The PDK used here is ASAP7 with modified .lib files: the timing, capacitance and power values were changed, while the .lef, .gds and wire RC files are unchanged. All results below are for the modified .lib, and differ from what the original PDK gives.

$ cat src/rtl/spi_alu_sequencer.sv
// SPI mode-0 slave that receives a CMD/OPERANDS frame, drives the ALU operands and opcode,
// and shifts the captured result and flags back to the master during the third byte.
//
// state  | meaning
// IDLE   | CS released, waiting for a CS falling edge
// CMD    | receiving command byte (marker 2'b10 in bits 7:6, opcode in bits 1:0)
// OPND   | receiving operand byte (A in 7:4, B in 3:0)
// EXEC   | one cycle: ALU inputs settled, capture result and flags
// REPLY  | shifting the status byte out on MISO
// DRAIN  | frame finished or aborted, ignore SCLK until CS releases
module spi_alu_sequencer #(
  parameter int SYNC_STAGES    = 2,
  parameter int TIMEOUT_CYCLES = 4096
) (
  input  logic       clk,
  input  logic       rst,
  input  logic       spi_sclk,
  input  logic       spi_cs_n,
  input  logic       spi_mosi,
  output logic       spi_miso,
  output logic [3:0] alu_a,
  output logic [3:0] alu_b,
  output logic [1:0] alu_op,
  input  logic [3:0] alu_result,
  input  logic       alu_z,
  input  logic       alu_c,
  input  logic       alu_v,
  input  logic       alu_n,
  output logic       op_valid,
  output logic       frame_err,
  output logic       busy
);

  localparam int TW = (TIMEOUT_CYCLES > 2) ? $clog2(TIMEOUT_CYCLES) : 1;
  localparam logic [TW-1:0] TO_LOAD = TW'((TIMEOUT_CYCLES > 0) ? TIMEOUT_CYCLES - 1 : 0);

  typedef enum logic [2:0] {
    S_IDLE, S_CMD, S_OPND, S_EXEC, S_REPLY, S_DRAIN
  } state_t;

  state_t                 state;
  logic [SYNC_STAGES-1:0] sclk_sync;
  logic [SYNC_STAGES-1:0] cs_n_sync;
  logic [SYNC_STAGES-1:0] mosi_sync;
  logic                   sclk_prev;
  logic                   cs_n_prev;
  logic [2:0]             bit_cnt;
  logic [7:0]             rx;
  logic [7:0]             reply;
  logic [1:0]             op_tmp;
  logic [TW-1:0]          to_cnt;

  logic       sclk_s, cs_n_s, mosi_s;
  logic       rise, fall, cs_act, cs_fall;
  logic       byte_done, timed, to_hit;
  logic [7:0] rx_nxt;

  always_comb begin
    sclk_s    = sclk_sync[SYNC_STAGES-1];
    cs_n_s    = cs_n_sync[SYNC_STAGES-1];
    mosi_s    = mosi_sync[SYNC_STAGES-1];
    rise      = sclk_s & ~sclk_prev;
    fall      = ~sclk_s & sclk_prev;
    cs_act    = ~cs_n_s;
    cs_fall   = cs_n_prev & ~cs_n_s;
    rx_nxt    = {rx[6:0], mosi_s};
    byte_done = rise && (bit_cnt == 3'd7);
    timed     = (state == S_CMD) || (state == S_OPND) || (state == S_REPLY);
    to_hit    = (TIMEOUT_CYCLES != 0) && timed && cs_act && (to_cnt == '0) && !(rise || fall);
  end

  assign busy = (state != S_IDLE);

  always_ff @(posedge clk) begin
    if (!rst) begin
      state     <= S_IDLE;
      sclk_sync <= '0;
      cs_n_sync <= '0;
      mosi_sync <= '0;
      sclk_prev <= 1'b0;
      cs_n_prev <= 1'b0;
      bit_cnt   <= 3'd0;
      rx        <= 8'd0;
      reply     <= 8'd0;
      op_tmp    <= 2'd0;
      to_cnt    <= '0;
      spi_miso  <= 1'b0;
      alu_a     <= 4'd0;
      alu_b     <= 4'd0;
      alu_op    <= 2'd0;
      op_valid  <= 1'b0;
      frame_err <= 1'b0;
    end else begin
      sclk_sync <= {sclk_sync[SYNC_STAGES-2:0], spi_sclk};
      cs_n_sync <= {cs_n_sync[SYNC_STAGES-2:0], spi_cs_n};
      mosi_sync <= {mosi_sync[SYNC_STAGES-2:0], spi_mosi};
      sclk_prev <= sclk_s;
      cs_n_prev <= cs_n_s;
      op_valid  <= 1'b0;

      // Down-counter reloads on any SCLK edge and whenever the frame is not in a timed state.
      if (!timed || rise || fall)
        to_cnt <= TO_LOAD;
      else if (to_cnt != '0)
        to_cnt <= to_cnt - 1'b1;

      if (rise && cs_act && timed) begin
        rx      <= rx_nxt;
        bit_cnt <= bit_cnt + 3'd1;
      end

      if (cs_n_s) begin
        state    <= S_IDLE;
        bit_cnt  <= 3'd0;
        spi_miso <= 1'b0;
      end else begin
        case (state)
          S_IDLE: begin
            spi_miso <= 1'b0;
            if (cs_fall) begin
              state   <= S_CMD;
              bit_cnt <= 3'd0;
            end
          end
          S_CMD: begin
            if (to_hit) begin
              frame_err <= 1'b1;
              state     <= S_DRAIN;
            end else if (byte_done) begin
              if (rx_nxt[7:6] == 2'b10) begin
                op_tmp <= rx_nxt[1:0];
                state  <= S_OPND;
              end else begin
                frame_err <= 1'b1;
                state     <= S_DRAIN;
              end
            end
          end
          S_OPND: begin
            if (to_hit) begin
              frame_err <= 1'b1;
              state     <= S_DRAIN;
            end else if (byte_done) begin
              alu_a  <= rx_nxt[7:4];
              alu_b  <= rx_nxt[3:0];
              alu_op <= op_tmp;
              state  <= S_EXEC;
            end
          end
          S_EXEC: begin
            reply     <= {alu_z, alu_c, alu_v, alu_n, alu_result};
            op_valid  <= 1'b1;
            frame_err <= 1'b0;
            spi_miso  <= alu_z;
            state     <= S_REPLY;
          end
          S_REPLY: begin
            if (to_hit) begin
              frame_err <= 1'b1;
              spi_miso  <= 1'b0;
              state     <= S_DRAIN;
            end else if (byte_done) begin
              spi_miso <= 1'b0;
              state    <= S_DRAIN;
            end else if (fall && bit_cnt != 3'd0) begin
              // The trailing fall of the operand byte arrives with bit_cnt==0 and must not shift.
              reply    <= {reply[6:0], 1'b0};
              spi_miso <= reply[6];
            end
          end
          S_DRAIN: spi_miso <= 1'b0;
          default: begin
            state    <= S_IDLE;
            spi_miso <= 1'b0;
          end
        endcase
      end
    end
  end

endmodule
$ cat config.mk
export PLATFORM = asap7
export DESIGN_NAME = spi_alu_sequencer
export DESIGN_NICKNAME = d
export VERILOG_FILES = /design/src/rtl/spi_alu_sequencer.sv
export SDC_FILE = /design/constraint.sdc
export NUM_CORES = 1
export LEC_CHECK = 0
export BUFFER_PORTS_ARGS = -buffer_cell BUFx2_ASAP7_75t_R
export CAP_MARGIN = 10
export CELL_PAD_IN_SITES_DETAIL_PLACEMENT = 0
export CELL_PAD_IN_SITES_GLOBAL_PLACEMENT = 2
export CORE_MARGIN = 1.5
export CORE_UTILIZATION = 39
export CORNER = TC
export CTS_CLUSTER_SIZE = 14
export DETAILED_ROUTE_END_ITERATION = 6
export PLACE_DENSITY = 0.92
export RECOVER_POWER = 100
export SLEW_MARGIN = 20
export SYNTH_ARGS = -nofsm -noshare
export SYNTH_HDL_FRONTEND = slang
export SYNTH_SLANG_ARGS = --single-unit
export TC_NLDM_LIB_FILES = /design/modified/asap7sc7p5t_AO_RVT_TT_nldm_211120.lib /design/modified/asap7sc7p5t_INVBUF_RVT_TT_nldm_220122.lib /design/modified/asap7sc7p5t_OA_RVT_TT_nldm_211120.lib /design/modified/asap7sc7p5t_SIMPLE_RVT_TT_nldm_211120.lib /design/modified/asap7sc7p5t_SEQ_RVT_TT_nldm_220123.lib
$ cat constraint.sdc
# times in ps, capacitances in fF
create_clock -name clk -period 510 [get_ports clk]
set_clock_uncertainty 5 [all_clocks]
set_input_delay 25.5 -clock clk [delete_from_list [all_inputs] [get_ports clk]]
set_output_delay 25.5 -clock clk [all_outputs]
set_load 2 [all_outputs]
$ cat asap7_excerpts/config.mk
# Some lines of asap7/config.mk
# The design's config.mk overrides what is set with ?=.
export DONT_USE_CELLS          = *x1p*_ASAP7* *xp*_ASAP7*
export DONT_USE_CELLS          += SDF* ICG*
export MIN_ROUTING_LAYER       ?= M2
export MIN_CLK_ROUTING_LAYER   ?= M4
export MAX_ROUTING_LAYER       ?= M7
$ cat asap7_excerpts/tech.lef
# Some lines of asap7/lef/asap7_tech_1x_201209.lef
LAYER M1
  TYPE ROUTING ;
  DIRECTION VERTICAL ;
  PITCH 0.036 ;
  WIDTH 0.018 ;
END M1
LAYER M2
  TYPE ROUTING ;
  DIRECTION HORIZONTAL ;
  WIDTH 0.018 ;
  PITCH 0.045 0.036 ;
END M2
LAYER M3
  TYPE ROUTING ;
  DIRECTION VERTICAL ;
  PITCH 0.036 ;
  WIDTH 0.018 ;
END M3
LAYER M4
  TYPE ROUTING ;
  DIRECTION HORIZONTAL ;
  PITCH 0.048 ;
  WIDTH 0.024 ;
END M4
LAYER M5
  TYPE ROUTING ;
  DIRECTION VERTICAL ;
  PITCH 0.048 ;
  WIDTH 0.024 ;
END M5
LAYER M6
  TYPE ROUTING ;
  DIRECTION HORIZONTAL ;
  PITCH 0.064 ;
  WIDTH 0.032 ;
END M6
LAYER M7
  TYPE ROUTING ;
  DIRECTION VERTICAL ;
  PITCH 0.064 ;
  WIDTH 0.032 ;
  TYPE ROUTING ;
  DIRECTION VERTICAL ;
END M7
# Some lines of asap7/lef/asap7sc7p5t_28_R_1x_220121a.lef
SITE asap7sc7p5t
  CLASS CORE ;
  SIZE 0.054 BY 0.270 ;
END asap7sc7p5t
$ cat asap7_excerpts/setRC.tcl
# Some lines of asap7/setRC.tcl
# kohm/um and fF/um, for estimates until the routed wires are extracted.
set_layer_rc -layer M2 -resistance 4.62311E-02 -capacitance 1.84542E-01
set_layer_rc -layer M3 -resistance 3.63251E-02 -capacitance 1.53955E-01
set_layer_rc -layer M4 -resistance 2.03083E-02 -capacitance 1.89434E-01
set_layer_rc -layer M5 -resistance 1.93005E-02 -capacitance 1.71593E-01
set_layer_rc -layer M6 -resistance 1.18619E-02 -capacitance 1.76146E-01
set_layer_rc -layer M7 -resistance 1.25311E-02 -capacitance 1.47030E-01
set_wire_rc -signal -resistance 3.23151E-02 -capacitance 1.73323E-01
set_wire_rc -clock -resistance 5.13971E-02 -capacitance 1.44549E-01
$ cat asap7_excerpts/modified/cells.lib
/* modified .lib (not the original values) */
/* An excerpt, not the whole library; the values are the modified ones that the flow read. It holds,
   for a selection of cell families, the type with the most instances after synthesis (run 1). Some
   cells of the worst setup path after layout (run 1) are included. Delay tables are given for some
   arcs of that path, cut to the rows and columns near its slews and loads. Where several tables fit
   an arc's edges, the slowest sets its delay; tables that set no delay on this path are left out.
   The other tables are samples, cut to their first index points. Units and nominal conditions, the
   same in each file, are given once. Other cells, attributes and tables are omitted. */
/* /design/modified/asap7sc7p5t_AO_RVT_TT_nldm_211120.lib (modified) */
library (asap7sc7p5t_AO_RVT_TT_nldm_211120) {
  delay_model : table_lookup;
  capacitive_load_unit (1,ff);
  leakage_power_unit : "1pW";
  time_unit : "1ps";
  voltage_unit : "1V";
  nom_voltage : 0.7;
  lu_table_template (delay_template_7x7_x1) {
    variable_1 : input_net_transition;
    variable_2 : total_output_net_capacitance;
  }
  cell (AO21x1_ASAP7_75t_R) {
    area : 0.08748;
    leakage_power () {
      value : 185.639;
    }
    pin (Y) {
      direction : output;
      function : "(A1 * A2) + (B)";
      timing () {
        related_pin : "A1";
        timing_sense : positive_unate;
        timing_type : combinational;
        cell_rise (delay_template_7x7_x1) {
          index_1 ("5, 10");
          index_2 ("0.72, 1.44, 2.88");
          values ( \
            "27.9353, 33.4183, 43.3814", \
            "29.7915, 35.2718, 45.2259" \
          );
        }
      }
    }
    pin (A1) {
      direction : input;
      capacitance : 0.472621;
    }
    pin (A2) {
      direction : input;
      capacitance : 0.484517;
    }
    pin (B) {
      direction : input;
      capacitance : 0.485126;
    }
  }
}
/* /design/modified/asap7sc7p5t_INVBUF_RVT_TT_nldm_220122.lib (modified) */
library (asap7sc7p5t_INVBUF_RVT_TT_nldm_211120) {
  lu_table_template (delay_template_7x7_x1) {
    variable_1 : input_net_transition;
    variable_2 : total_output_net_capacitance;
  }
  cell (BUFx2_ASAP7_75t_R) {
    area : 0.0729;
    leakage_power () {
      value : 242.838;
    }
    pin (Y) {
      direction : output;
      function : "A";
      timing () {
        related_pin : "A";
        timing_sense : positive_unate;
        timing_type : combinational;
        cell_rise (delay_template_7x7_x1) {
          index_1 ("80, 160");
          index_2 ("2.88, 5.76");
          values ( \
            "51.5739, 59.7841", \
            "64.9495, 73.2941" \
          );
        }
      }
    }
    pin (A) {
      direction : input;
      capacitance : 0.539622;
    }
  }
  cell (INVx1_ASAP7_75t_R) {
    area : 0.04374;
    leakage_power () {
      value : 76.7382;
    }
    pin (Y) {
      direction : output;
      function : "!A";
      timing () {
        related_pin : "A";
        timing_sense : negative_unate;
        timing_type : combinational;
        cell_rise (delay_template_7x7_x1) {
          index_1 ("5, 10, 20");
          index_2 ("0.72, 1.44, 2.88");
          values ( \
            "6.21643, 8.85712, 14.018", \
            "7.82942, 10.4543, 15.5816", \
            "10.4339, 13.7417, 19.0481" \
          );
        }
      }
    }
    pin (A) {
      direction : input;
      capacitance : 0.626127;
    }
  }
}
/* /design/modified/asap7sc7p5t_OA_RVT_TT_nldm_211120.lib (modified) */
library (asap7sc7p5t_OA_RVT_TT_nldm_211120) {
  lu_table_template (delay_template_7x7_x1) {
    variable_1 : input_net_transition;
    variable_2 : total_output_net_capacitance;
  }
  power_lut_template (power_template_7x7_x1) {
    variable_1 : input_transition_time;
    variable_2 : total_output_net_capacitance;
  }
  cell (OA211x2_ASAP7_75t_R) {
    area : 0.11664;
    leakage_power () {
      value : 215.487;
    }
    pin (Y) {
      direction : output;
      function : "(A1 * B * C) + (A2 * B * C)";
      timing () {
        related_pin : "A1";
        timing_sense : positive_unate;
        timing_type : combinational;
        cell_rise (delay_template_7x7_x1) {
          index_1 ("5, 10");
          index_2 ("1.44, 2.88, 5.76");
          values ( \
            "34.1245, 39.5552, 48.6224", \
            "35.9522, 41.3897, 50.4461" \
          );
        }
      }
      internal_power () {
        related_pin : "C";
        when : "(!A1 * A2 * B)";
        rise_power (power_template_7x7_x1) {
          index_1 ("5, 10, 20");
          index_2 ("1.44, 2.88");
          values ( \
            "0.233537, 0.241208", \
            "0.231091, 0.238935", \
            "0.229349, 0.236591" \
          );
        }
      }
    }
    pin (A1) {
      direction : input;
      capacitance : 0.385593;
    }
    pin (A2) {
      direction : input;
      capacitance : 0.408357;
    }
    pin (B) {
      direction : input;
      capacitance : 0.311111;
    }
    pin (C) {
      direction : input;
      capacitance : 0.319519;
    }
  }
}
/* /design/modified/asap7sc7p5t_SIMPLE_RVT_TT_nldm_211120.lib (modified) */
library (asap7sc7p5t_SIMPLE_RVT_TT_nldm_211120) {
  lu_table_template (delay_template_7x7_x1) {
    variable_1 : input_net_transition;
    variable_2 : total_output_net_capacitance;
  }
  power_lut_template (power_template_7x7_x1) {
    variable_1 : input_transition_time;
    variable_2 : total_output_net_capacitance;
  }
  cell (AND2x2_ASAP7_75t_R) {
    area : 0.08748;
    leakage_power () {
      value : 277.104;
    }
    pin (Y) {
      direction : output;
      function : "(A * B)";
      timing () {
        related_pin : "B";
        timing_sense : positive_unate;
        timing_type : combinational;
        cell_rise (delay_template_7x7_x1) {
          index_1 ("5, 10, 20, 40");
          index_2 ("1.44, 2.88");
          values ( \
            "29.0811, 34.4995", \
            "31.563, 36.9711", \
            "36.1351, 41.5033", \
            "43.7784, 49.2779" \
          );
        }
      }
    }
    pin (A) {
      direction : input;
      capacitance : 0.333495;
    }
    pin (B) {
      direction : input;
      capacitance : 0.363162;
    }
  }
  cell (NAND2x1_ASAP7_75t_R) {
    area : 0.08748;
    leakage_power () {
      value : 104.921;
    }
    pin (Y) {
      direction : output;
      function : "(!A) + (!B)";
      timing () {
        related_pin : "B";
        timing_sense : negative_unate;
        timing_type : combinational;
        cell_fall (delay_template_7x7_x1) {
          index_1 ("20, 40, 80");
          index_2 ("1.44, 2.88, 5.76");
          values ( \
            "13.371, 18.1006, 26.5053", \
            "17.2372, 23.6304, 33.4098", \
            "21.8157, 30.6208, 43.9121" \
          );
        }
      }
      internal_power () {
        related_pin : "B";
        rise_power (power_template_7x7_x1) {
          index_1 ("5, 10");
          index_2 ("0.72, 1.44");
          values ( \
            "0.292781, 0.304428", \
            "0.281263, 0.290388" \
          );
        }
      }
    }
    pin (A) {
      direction : input;
      capacitance : 0.970379;
    }
    pin (B) {
      direction : input;
      capacitance : 0.970524;
    }
  }
  cell (NOR2x1_ASAP7_75t_R) {
    area : 0.08748;
    leakage_power () {
      value : 114.888;
    }
    pin (Y) {
      direction : output;
      function : "(!A * !B)";
      timing () {
        related_pin : "A";
        timing_sense : negative_unate;
        timing_type : combinational;
        cell_rise (delay_template_7x7_x1) {
          index_1 ("5, 10");
          index_2 ("0.72, 1.44, 2.88");
          values ( \
            "9.11622, 11.872, 17.301", \
            "10.5931, 13.3707, 18.8279" \
          );
        }
      }
    }
    pin (A) {
      direction : input;
      capacitance : 0.75102;
    }
    pin (B) {
      direction : input;
      capacitance : 0.762885;
    }
  }
  cell (OR2x2_ASAP7_75t_R) {
    area : 0.08748;
    pin (Y) {
      direction : output;
      function : "(A) + (B)";
      timing () {
        related_pin : "B";
        timing_sense : positive_unate;
        timing_type : combinational;
        cell_fall (delay_template_7x7_x1) {
          index_1 ("20, 40");
          index_2 ("5.76, 11.52");
          values ( \
            "38.2676, 48.8156", \
            "44.5936, 55.167" \
          );
        }
      }
    }
    pin (A) {
      direction : input;
      capacitance : 0.395239;
    }
    pin (B) {
      direction : input;
      capacitance : 0.406196;
    }
  }
  cell (OR3x1_ASAP7_75t_R) {
    area : 0.08748;
    leakage_power () {
      value : 103.726;
    }
    pin (Y) {
      direction : output;
      function : "(A) + (B) + (C)";
    }
    pin (A) {
      direction : input;
      capacitance : 0.461377;
    }
    pin (B) {
      direction : input;
      capacitance : 0.431388;
    }
    pin (C) {
      direction : input;
      capacitance : 0.431611;
    }
  }
  cell (XNOR2x2_ASAP7_75t_R) {
    area : 0.16038;
    leakage_power () {
      value : 208.153;
    }
    pin (Y) {
      direction : output;
      function : "(A * B) + (!A * !B)";
    }
    pin (A) {
      direction : input;
      capacitance : 0.982382;
    }
    pin (B) {
      direction : input;
      capacitance : 0.949751;
    }
  }
  cell (XOR2x2_ASAP7_75t_R) {
    area : 0.16038;
    pin (Y) {
      direction : output;
      function : "(A * !B) + (!A * B)";
      timing () {
        related_pin : "B";
        timing_sense : negative_unate;
        timing_type : combinational;
        when : "A";
        cell_rise (delay_template_7x7_x1) {
          index_1 ("40, 80, 160");
          index_2 ("1.44, 2.88");
          values ( \
            "55.8281, 60.7636", \
            "66.562, 71.4107", \
            "81.8511, 86.7334" \
          );
        }
      }
    }
    pin (A) {
      direction : input;
      capacitance : 0.930045;
    }
    pin (B) {
      direction : input;
      capacitance : 0.981751;
    }
  }
}
/* /design/modified/asap7sc7p5t_SEQ_RVT_TT_nldm_220123.lib (modified) */
library (asap7sc7p5t_SEQ_RVT_TT_nldm_220123) {
  lu_table_template (delay_template_7x7) {
    variable_1 : input_net_transition;
    variable_2 : total_output_net_capacitance;
  }
  power_lut_template (passive_power_template_7x1) {
    variable_1 : input_transition_time;
  }
  cell (DFFHQNx1_ASAP7_75t_R) {
    area : 0.2916;
    leakage_power () {
      value : 310.145;
    }
    pin (QN) {
      direction : output;
      function : "IQN";
      timing () {
        related_pin : "CLK";
        timing_sense : non_unate;
        timing_type : rising_edge;
        cell_rise (delay_template_7x7) {
          index_1 ("20, 40, 80");
          index_2 ("1.44, 2.88, 5.76");
          values ( \
            "94.204, 107.38, 129.469", \
            "103.173, 116.358, 138.441", \
            "115.503, 128.697, 150.786" \
          );
        }
      }
    }
    pin (CLK) {
      direction : input;
      capacitance : 0.427262;
      internal_power () {
        when : "(!D * !QN)";
        fall_power (passive_power_template_7x1) {
          index_1 ("5, 10, 20");
          values ( \
            "0.975523, 0.969689, 0.95966" \
          );
        }
      }
    }
    pin (D) {
      direction : input;
      capacitance : 0.50294;
    }
    ff (IQN,IQNN) {
      clocked_on : "CLK";
      next_state : "!D";
    }
  }
}
(results with the modified .lib)
# Word-level counts from Yosys, hierarchy flattened
# Index checks and enable logic that the tools add are counted.
# op_classes
n_reduce_logical	31
n_eq_ne	17
n_addsub	2
bitwise_logic	10
mux	28
# op_table
operator	n
3-bit two-way mux	11
12-bit two-way mux	2
7-bit two-way mux	3
5-bit AND reduction	4
3-bit case mux with 6 select lines	1
7-bit case mux with 2 select lines	1
12-bit logical NOT	1
3-bit != test (second input constant)	4
12-bit nonzero test	1
12-bit by 1-bit subtractor with 12-bit output (second input constant)	1
3-bit == test (second input constant)	3
3-bit nonzero test	3
1-bit two-way mux	8
1-bit logical AND	7
1-bit inverter	7
3-bit by 2-bit == test with 1-bit output (second input constant)	2
2-bit != test (second input constant)	3
1-bit case mux with 3 select lines	2
2-bit OR reduction	3
1-bit logical OR	5
2-bit by 1-bit != test with 1-bit output (second input constant)	2
4-bit by 3-bit != test with 1-bit output (second input constant)	1
4-bit AND reduction	1
2-bit nonzero test	2
other kinds (7)	10
# totals
output_inout_bits	14
register_bits	55
in_bits	13

# Depth between registers and ports, before layout
# Gate-level depths: netlist (run 1).
# logic_depth
ltp_word	8
ltp_mapped	9
depth_no_buf	6

# Worst setup path before layout (run 1)
# No wires, ideal clock.
# synth_path
path_kind	register to register
from	register to_cnt[8]
to	register state[0]
stages_incl_launch_ff	9
arrival_time_ps	442.0
synth_period_minus_slack_ps	455.9
n_path_buf	2
path_slack_ps	54.1
cell_sequence	DFFHQNx1 -> AND4x2 -> AND3x4 -> NAND2x1 -> AO32x1 -> BUFx3 -> AO21x1 -> OA211x2 -> BUFx6f
# synth_via
elab_chain_cells	5
# synth_rtl
item	line_no	rtl
from (decl)	51	logic [TW-1:0] to_cnt;
from (signal assigned)	105	to_cnt <= to_cnt - 1'b1;
12-bit logical NOT (*)	69	to_hit = (TIMEOUT_CYCLES != 0) && timed && cs_act && (to_cnt == '0) && !(rise || fall);
1-bit logical AND (*) (2 in a row)	69	
3-bit != test (no line) (tied with other cells)	--	
5-bit AND reduction (no line) or 3-bit case mux with 6 select lines (tied branches)	--	
to (signal assigned)	76	state <= S_IDLE;
to (signal assigned)	113	state <= S_IDLE;
to (signal assigned)	121	state <= S_CMD;
to (decl)	41	state_t state;
# Every way passes the cells marked *; elsewhere a longest branch is shown, timed or not.
# A chain may end at the register's enable or synchronous reset.

# Final worst setup path (run 1)
# layout_path
from	register state[0]
to	register bit_cnt[0]
# layout_via
elab_chain_cells	7
# layout_rtl
item	line_no	rtl
3-bit by 1-bit == test with 1-bit output or 3-bit by 2-bit == test with 1-bit output (tied branches)	68	timed = (state == S_CMD) || (state == S_OPND) || (state == S_REPLY);
1-bit logical OR (2 in a row)	68	
1-bit logical AND	107	if (rise && cs_act && timed) begin
3-bit two-way mux	107	
3-bit two-way mux	120	if (cs_fall) begin
3-bit two-way mux (*)	117	case (state)
to (signal assigned)	109	bit_cnt <= bit_cnt + 3'd1;
to (decl)	47	logic [2:0] bit_cnt;
# Marks and branches as above.

# Use of the excerpt's cells after synthesis (run 1)
# synth_cell_usage
cell_type	n	area_um2
DFFHQNx1	55	16.038
BUFx2	38	2.770
INVx1	34	1.487
NAND2x1	33	2.887
OA211x2	32	3.732
AO21x1	20	1.750
AND2x2	17	1.487
NOR2x1	15	1.312
XNOR2x2	6	0.962
OR3x1	6	0.525
OR2x2	4	0.350
XOR2x2	3	0.481
other types (18)	58	6.794
all cells	321	40.576

# Slew, load and delay along the final worst setup path (run 1)
# Extracted parasitics: loads include the wires, and delays are computed at the effective capacitance, not at the whole load.
# layout_path_start
path_kind	register to register
launch_clk_at_ps	79.3
# layout_path_arcs
cell_type	pins	edge_in_out	input_wire_delay_ps	input_slew_ps	load_fF	arc_delay_ps
DFFHQNx1	CLK->QN	rise->rise	0.0	64.6	5.33	142.6
BUFx2	A->Y	rise->rise	0.3	97.8	5.01	60.5
NAND2x1	B->Y	rise->fall	0.3	38.1	2.10	19.7
OR2x2	B->Y	fall->fall	0.1	23.8	9.99	46.2
NAND2x1	B->Y	fall->rise	0.4	44.9	1.75	25.6
BUFx3	A->Y	rise->rise	0.2	28.4	5.13	37.4
NAND2x1	A->Y	rise->fall	1.0	27.4	7.10	31.7
XOR2x2	B->Y	fall->rise	1.0	61.8	0.40	58.1
AND2x2	B->Y	rise->rise	0.0	12.3	0.66	29.7
# layout_capture
arrival_time_ps	534.3
required_time_ps	568.3
path_slack_ps	33.9

(results with the modified .lib)
==> results of run 1 <==
==> cell families (layout without fill, tap and decap cells) <==
logic type / Yosys count / count (layout) / share of synthesized area, %
simple gates: 101 / 101 / 23.4
buf+inv: 79 / 92 / 12.7
xor+xnor: 9 / 9 / 3.56
compound gates: 77 / 77 / 20.8
flops: 55 / 55 / 39.5
==> where the power goes <==
| part | internal (mW) | leakage (nW) | switching (mW) |
|---|---|---|---|
| Clock | 0.0970 | 3.37 | 0.0414 |
| Combinational | 0.130 | 37.7 | 0.0684 |
| Sequential | 0.267 | 16.5 | 0.0148 |
==> stage by stage <==
step | cells | hold slack, ps
finish | 408 | 10.6
global route | 408 | 5.40
CTS | 408 | 7.86
detailed placement | 383 | 52.5
global placement | 383 | 52.6
floorplan | 321 | 29.0
==> layout by cell type, fill, tap and decap left out, drive strengths merged, types with 3 or more instances in the layout <==
cell / count
OR3: 6
INV: 34
AO21: 20
OA21: 13
NOR2: 15
AOI21: 4
BUF: 57
AND4: 5
OR4: 3
NAND2: 33
DFFHQN: 55
XNOR2: 6
AO32: 3
AND3: 13
OA211: 32
OR2: 4
AND2: 17
XOR2: 3
==> worst min-delay path: stages <==
cell and delay, ps:
BUFx2_ASAP7_75t_R 20, BUFx2_ASAP7_75t_R 24, AO32x1_ASAP7_75t_R 36, AND2x2_ASAP7_75t_R 29
==> what timing repair did <==
action / in CTS / in global routing
hold endpoints to repair: 11 / 0
hold buffers: 17 / 0
gates resized for setup: 0 / 0
==> final timing paths <==
| check | startpoint | to | slack [ps] | cells after the start |
|---|---|---|---|---|
| max | state[0] | bit_cnt[0] | 34 | 8 |
| min | alu_result[0] | reply[0] | 11 | 4 |
| min reg2reg | mosi_sync[0] | mosi_sync[1] | 59 | 1 |
| max reg2reg | state[0] | bit_cnt[0] | 34 | 8 |
==> final cells by class <==
| type | count | area, µm² |
|---|---|---|
| clock inverters | 1 | 0.321 |
| repair buffers | 50 | 3.67 |
| flip-flops and latches | 55 | 16.0 |
| well taps | 74 | 2.16 |
| clock buffers | 7 | 1.24 |
| inverters | 34 | 1.49 |
| multi-input cells | 187 | 19.2 |
| fillers | 529 | 57.3 |
==> layer usage <==
layer  up-vias  part of all wire (%)  global-route usage, %
M1        1073                     -                      -
M2        1314                    43                   9.79
M3         100                    48                   8.67
M4          23                   5.8                   1.25
M5           0                   3.0                   1.15
M6           0                     0                      0
M7           -                     0                      0
==> flip-flops by register name (all words and copies together) (netlist names) <==
name,cells
alu_a,4
alu_b,4
alu_op,2
bit_cnt,3
cs_n_prev,1
cs_n_sync,2
frame_err,1
mosi_sync,2
op_tmp,2
op_valid,1
reply,7
rx,7
sclk_prev,1
sclk_sync,2
spi_miso,1
state,3
to_cnt,12
==> results.md, run 1 <==
- Wire segments on M3 add up to 291 µm in the final route.
- Of all flip-flops after synthesis, the portion carrying an async set or reset was 0%.
- Max-cap violations in this run came to 0.
- The standby leakage power is 57.6 nW.
- The depth of the CTS H-tree is 2.
- The time the worst path needs with I/O delays and setup is 476 ps.
- The final weighted congestion in routability-driven placement is 0.509.
- Data on the critical path is required at its endpoint by 568 ps.
- With fillers left out, the area of the finished cells amounts to 44.1 µm².
- The largest driver fanout on the critical path is 13.
- The nature of the critical path startpoint is a register.
- Based on the critical path, the design can be clocked at up to 2100 MHz.
- The core region is 101 µm².
- The category of the critical setup timing path is reg -> reg.
- The number of buffer cells added on primary ports is 26.
- Synthesis inferred 55 register bits.
- The largest individual stage delay along the critical path comes from the cell DFFHQNx1_ASAP7_75t_R.
- The vias after detailed routing is 2510.
- The count of antenna diodes in the layout is 0.
- The total number of nets in the final design is 346.
- The die boundary width is 13.2 µm.
- Dividing the detail-routed wire length by the instance count gives 1.48 µm.
- The post-synthesis net count is 334.
- The leading register cell type out of synthesis is DFFHQNx1_ASAP7_75t_R.
- The mean post-synth cell area is 0.126 µm².
- Global routing used 4.30% of the available tracks across all layers.
- The worst slack at placement is 54.8 ps.
- For this run, the number of Yosys warnings is 1.
- The half-perimeter wire length after placement is 441 µm.
- The floorplan step set the die height to 13.2 µm.
- The max-slew violation count is 0.
- The critical path contains buffers and inverters numbering 2 combined.
- The ratio of total power to cell area is 14000 mW/mm².
- The tree is rooted in a BUFx2_ASAP7_75t_R.
- The largest total area in the synthesized netlist belongs to DFFHQNx1_ASAP7_75t_R.
- The number of design rule violations left after detail routing is 0.
- In the post-synthesis netlist, the cell with the most instances is DFFHQNx1_ASAP7_75t_R.
- The number of clock buffers added by TritonCTS is 5.
- The number of failing hold endpoints at the final stage is 0.
- In the post-synthesis netlist, the biggest area contributors are DFFHQNx1_ASAP7_75t_R (40%), OA211x2_ASAP7_75t_R (9.2%), NAND2x1_ASAP7_75t_R (7.1%).
- The via count of the first global-routing pass is 2404.
- Once the floorplan was initialized, standard cells occupied 40.0% of the core.
- In the post-route analysis, the smallest setup slack over all paths is 33.9 ps.
- Setup repair after global routing left no endpoint under its margin.
- The utilization after layout is 43.5%.
- Pin placement for this block handled 27 I/O pins.
- The slew at the pin closest to its max-slew limit is 157 ps.
- After clock tree synthesis, the clock-pin slew on the worst setup and hold paths is 65 ps.
- The count of unique library cells instantiated by Yosys is 30.
- The total M4 wirelength after detailed routing is 35 µm.
- Setup total negative slack on the finished layout was measured at 0 ps.
- The clock insertion delay at the later pin of the skew report is 82 ps.
- The sum of overflow across all layers after global routing is 0.
- The total power after layout is 0.620 mW.
- Traced cell by cell, the critical path runs through BUFx2 -> NAND2x1 -> OR2x2 -> NAND2x1 -> BUFx3 -> NAND2x1 -> XOR2x2 -> AND2x2.
- Setup violations remaining at the end of the flow were counted as 0.
- The detailed-routing iteration count for the pre-antenna-repair pass is 3.
- The placed instance area is 41.6 µm².
- The fraction of final layout cells sized beyond drive strength 1 is 41.3%.
- Clock tree synthesis found a total of 55 sinks.
- After detailed routing, the wire length on M2 is 258 µm.
- Sorting the synthesized cells by how often they occur yields DFFHQNx1_ASAP7_75t_R (55), BUFx2_ASAP7_75t_R (38), INVx1_ASAP7_75t_R (34), NAND2x1_ASAP7_75t_R (33), OA211x2_ASAP7_75t_R (32).
- The gate family responsible for the most delay along the worst path is simple AND/OR/NAND/NOR gates.
- The deepest clock path buffer count is 2.
- In this run the worst hold path is classified as in -> reg.
- The floorplan step defined a die boundary enclosing 174 µm².
- The relative max-transition margin is 51.0%.
- After synthesis, flip-flops and latches occupy 39.5% of the total area.
- The arrival time of data at the critical path endpoint is 534 ps.
- Buffers added to address setup during post-CTS repair amount to 0.
- The mapped netlist covers 40.6 µm².
- Compared with the post-synthesis result, the final layout area differs by 8.70%.
- The run finished with clean final reports.
- The final critical path takes up 93.3% of the cycle.
- The violation count after the first detailed-route iteration is 75.
- The first global-routing pass estimated 1.03 mm of wire.
- The worst setup path is captured at a register.
- The most frequent cell on the critical path is NAND2x1_ASAP7_75t_R.
- The peak ir drop on the vdd network is 5.26 mV.
- The post-detailed-route count of antenna-violating nets is 0.
- The maximum cell stage delay along the critical path is 143 ps.
- After synthesis, the largest area contributor takes up 39.5% of total cell area.
- The maximum number of pins on one net before global-route repair is 45.
- Synthesis produced 321 cells.
- TritonCTS built the clock tree.
- The vias per cell is 6.15.
- After floorplanning, the core was divided into 37 placement rows.
- The total routed wirelength is 604 µm.
No activity file was read; power rests on OpenSTA's default activity.
==> run 2, diff against run 1 <==
Settings changed: PLACE_DENSITY 0.92 to unset, PLACE_DENSITY_LB_ADDON set to 0.1.
(results with the modified .lib)
==> run 2 against run 1 <==
  * Non-clock buffer count grew 3
  * Clock power shrank 32%
  * First-iteration DRC count grew 9.3%
  * Largest power group unchanged
  * Sequential power is essentially flat
  * Combinational power grew 4%
  * Highest routed layer unchanged
  * Flip-flop and latch count is the same
  * Cell area shrank 0.59%
  * Worst hold slack lost 0.96 ps
  * Critical path type unchanged
  * Setup slack gained 11 ps
  * Critical path depth is the same
==> results.md, run 2 (synthesis gave the netlist of run 1 again) <==
- The flow ran to the end, and the final reports show no timing, DRC or antenna violations.
- During placement, the flow inserted port buffers numbering 26.
- The largest individual stage delay along the critical path comes from the cell DFFHQNx1_ASAP7_75t_R.
- The count of instances resized after the clock tree is built is 0.
- Dividing total power by cell area gives a power density of 13300 mW/mm².
- More flip-flops sit in one register than any other, and that register is to_cnt.
- The TritonCTS clock tree is done.
- In the layout the commonest cells are DFFHQNx1_ASAP7_75t_R (55), BUFx2_ASAP7_75t_R (55), INVx1_ASAP7_75t_R (34), NAND2x1_ASAP7_75t_R (33), OA211x2_ASAP7_75t_R (32).
- The setup total negative slack is 0 ps.
- The final routed wire length divided by cell count is 1.67 µm.
- Summing over every cut layer, the via total after detailed routing is 2558.
- No sink is reached through more buffers than the 2 on the longest clock path.
- The max-slew violation count is 0.
- The total overflow left after global routing is 0.
- The clock period could shrink to 465 ps.
- The worst setup path is of the reg -> reg kind.
- In the routed design, unresolved DRC markers number 0.
- Data arrives at the worst endpoint at 525 ps.
- The maximum cell stage delay along the critical path is 146 ps.
- The tree is rooted in a BUFx2_ASAP7_75t_R.
- The peak ir drop on the vdd network is 2.97 mV.
- The overall die height is 13.2 µm.
- Clock-pin slew was measured on the worst setup and hold paths at 64 ps.
- In this run the static leakage power is 56.8 nW.
- The number of buffers added by the clock tree synthesis step is 5.
- Summed over all nets, wire length on M4 after detailed routing comes to 23 µm.
- Of the available clock period, the critical path in the final layout requires 91.2%.
- The depth of the CTS H-tree is 2.
- The final weighted congestion in routability-driven placement is 0.509.
- The worst hold path class is in -> reg.
- The vias per cell is 6.22.
- At the later pin of the worst-skew pair, clock insertion delay measures 82 ps.
- The post-synthesis to final-layout area growth is 8.05%.
- The M3 layer wire length in the routed design is 322 µm.
- After detailed placement, the total cell area comes to 41.8 µm².
- The die area is 174 µm².
- The top achievable clock speed is 2150 MHz.
- The core box area is 101 µm².
- Setup repair after global routing left no endpoint under its margin.
- Of the cells placed in the final design, the portion with a size suffix greater than 1 is 42.4%.
- The number of placement rows is 37.
- At the end of the flow, the number of nets in the layout was 349.
- Headroom to the max-slew limit came out at 51.4%.
- The detail route stage leaves a number of antenna-violating nets equal to 0.
- The total routed wirelength is 686 µm.
- The detailed router finished its first iteration with 82 violations.
- The setup violation total in the final timing report is 0.
- Global routing used 4.82% of the available tracks across all layers.
- Measured along the x axis, the die boundary spans 13.2 µm.
- For this configuration, the core starts out at a cell density of 40.0%.
- The worst endpoint required time is 570 ps.
- For this run, the share of the core covered by cells in the final layout is 43.2%.
- Walking the worst path, the cells encountered are BUFx2 -> XOR2x2 -> NAND2x1 -> NAND2x1 -> AO32x1 -> BUFx2 -> OR3x1 -> AOI21x1.
- The worst setup path is captured at a register.
- The post-CTS setup buffer count is 0.
- The top-level port count is 27.
- The post-route cell area is 43.8 µm².
- The register with the most flip-flops in the layout has 12 of them.
- The number of failing hold endpoints at the final stage is 0.
- The first global-routing pass estimated 1.12 mm of wire.
- The half-perimeter wire length after placement is 485 µm.
- The maximum number of pins on one net before global-route repair is 45.
- The largest driver fanout on the critical path is 8.
- In the final layout, the registers with the most flip-flops are to_cnt x12, reply x7, rx x7.
- The wire length on M2 is 317 µm.
- The slew at the pin closest to its max-slew limit is 156 ps.
- The detailed-routing iteration count for the pre-antenna-repair pass is 3.
- The TritonCTS sink count is 55.
- The nature of the critical path startpoint is a register.
- In this run, post-CTS hold repair placed 17 buffers.
- The count of antenna diodes in the layout is 0.
- The via count of the first global-routing pass is 2422.
- The max capacitance violation total is 0.
- At the placement stage, the worst setup path has a slack of 52.3 ps.
- Setup slack on the critical path of the routed design comes to 45.0 ps.
[run 2: cell types whose count changed in the layout (fill, tap and decap cells not counted)]
cell	delta
AND5x1_ASAP7_75t_R	-1
BUFx2_ASAP7_75t_R	+2
AND4x1_ASAP7_75t_R	-1
BUFx3_ASAP7_75t_R	+1
BUFx24_ASAP7_75t_R	-2
INVx5_ASAP7_75t_R	+1
CKINVDCx5p33_ASAP7_75t_R	-1
AND5x2_ASAP7_75t_R	+1
BUFx10_ASAP7_75t_R	+2
AND4x2_ASAP7_75t_R	+1
[run 2: critical path: cells and delay by family, from the launching register on]
kind / cells / cell delay (ps)
buf+inv: 2 / 104
compound gates: 2 / 79
simple gates: 3 / 75
flops: 1 / 146
xor+xnor: 1 / 40
[run 2: stage by stage]
step                      power (mW)  std cells  hold WS [ps]
after global routing           0.600        411          5.29
after floorplan                0.499        321          29.0
final                          0.584        411          9.60
after detailed placement       0.504        386          52.5
after CTS                      0.594        411          8.30
after global placement         0.505        386          52.2
[run 2: path summary, 6_finish.rpt]
kind	from	to	slack, ps	cells past startpoint
worst max-delay path	state[0]	state[1]	45	8
worst min-delay path	alu_result[0]	reply[0]	10	4
worst max register to register	state[0]	state[1]	45	8
worst min register to register	cs_n_sync[0]	cs_n_sync[1]	62	1
[run 2: area by class of cell]
type | count | area, µm²
fillers | 516 | 57.6
multi-input cells | 187 | 19.4
flip-flops and latches | 55 | 16.0
repair buffers | 53 | 3.91
well taps | 74 | 2.16
inverters | 34 | 1.49
clock buffers | 7 | 0.773
clock inverters | 1 | 0.102
[run 2: report_power, final]
group,internal (mW),switching [mW]
Combinational,0.137,0.0697
Sequential,0.267,0.0164
Clock,0.0534,0.0402
Total,0.457,0.126
[run 2: per-layer routing]
layer  part of all wire (%)  track usage [%]  vias up
M1                        -                -     1079
M2                       46             11.3     1391
M3                       47             9.38       68
M4                      3.4             1.28       20
M5                      3.2             1.50        0
M6                        0                0        0
M7                        0                0        -
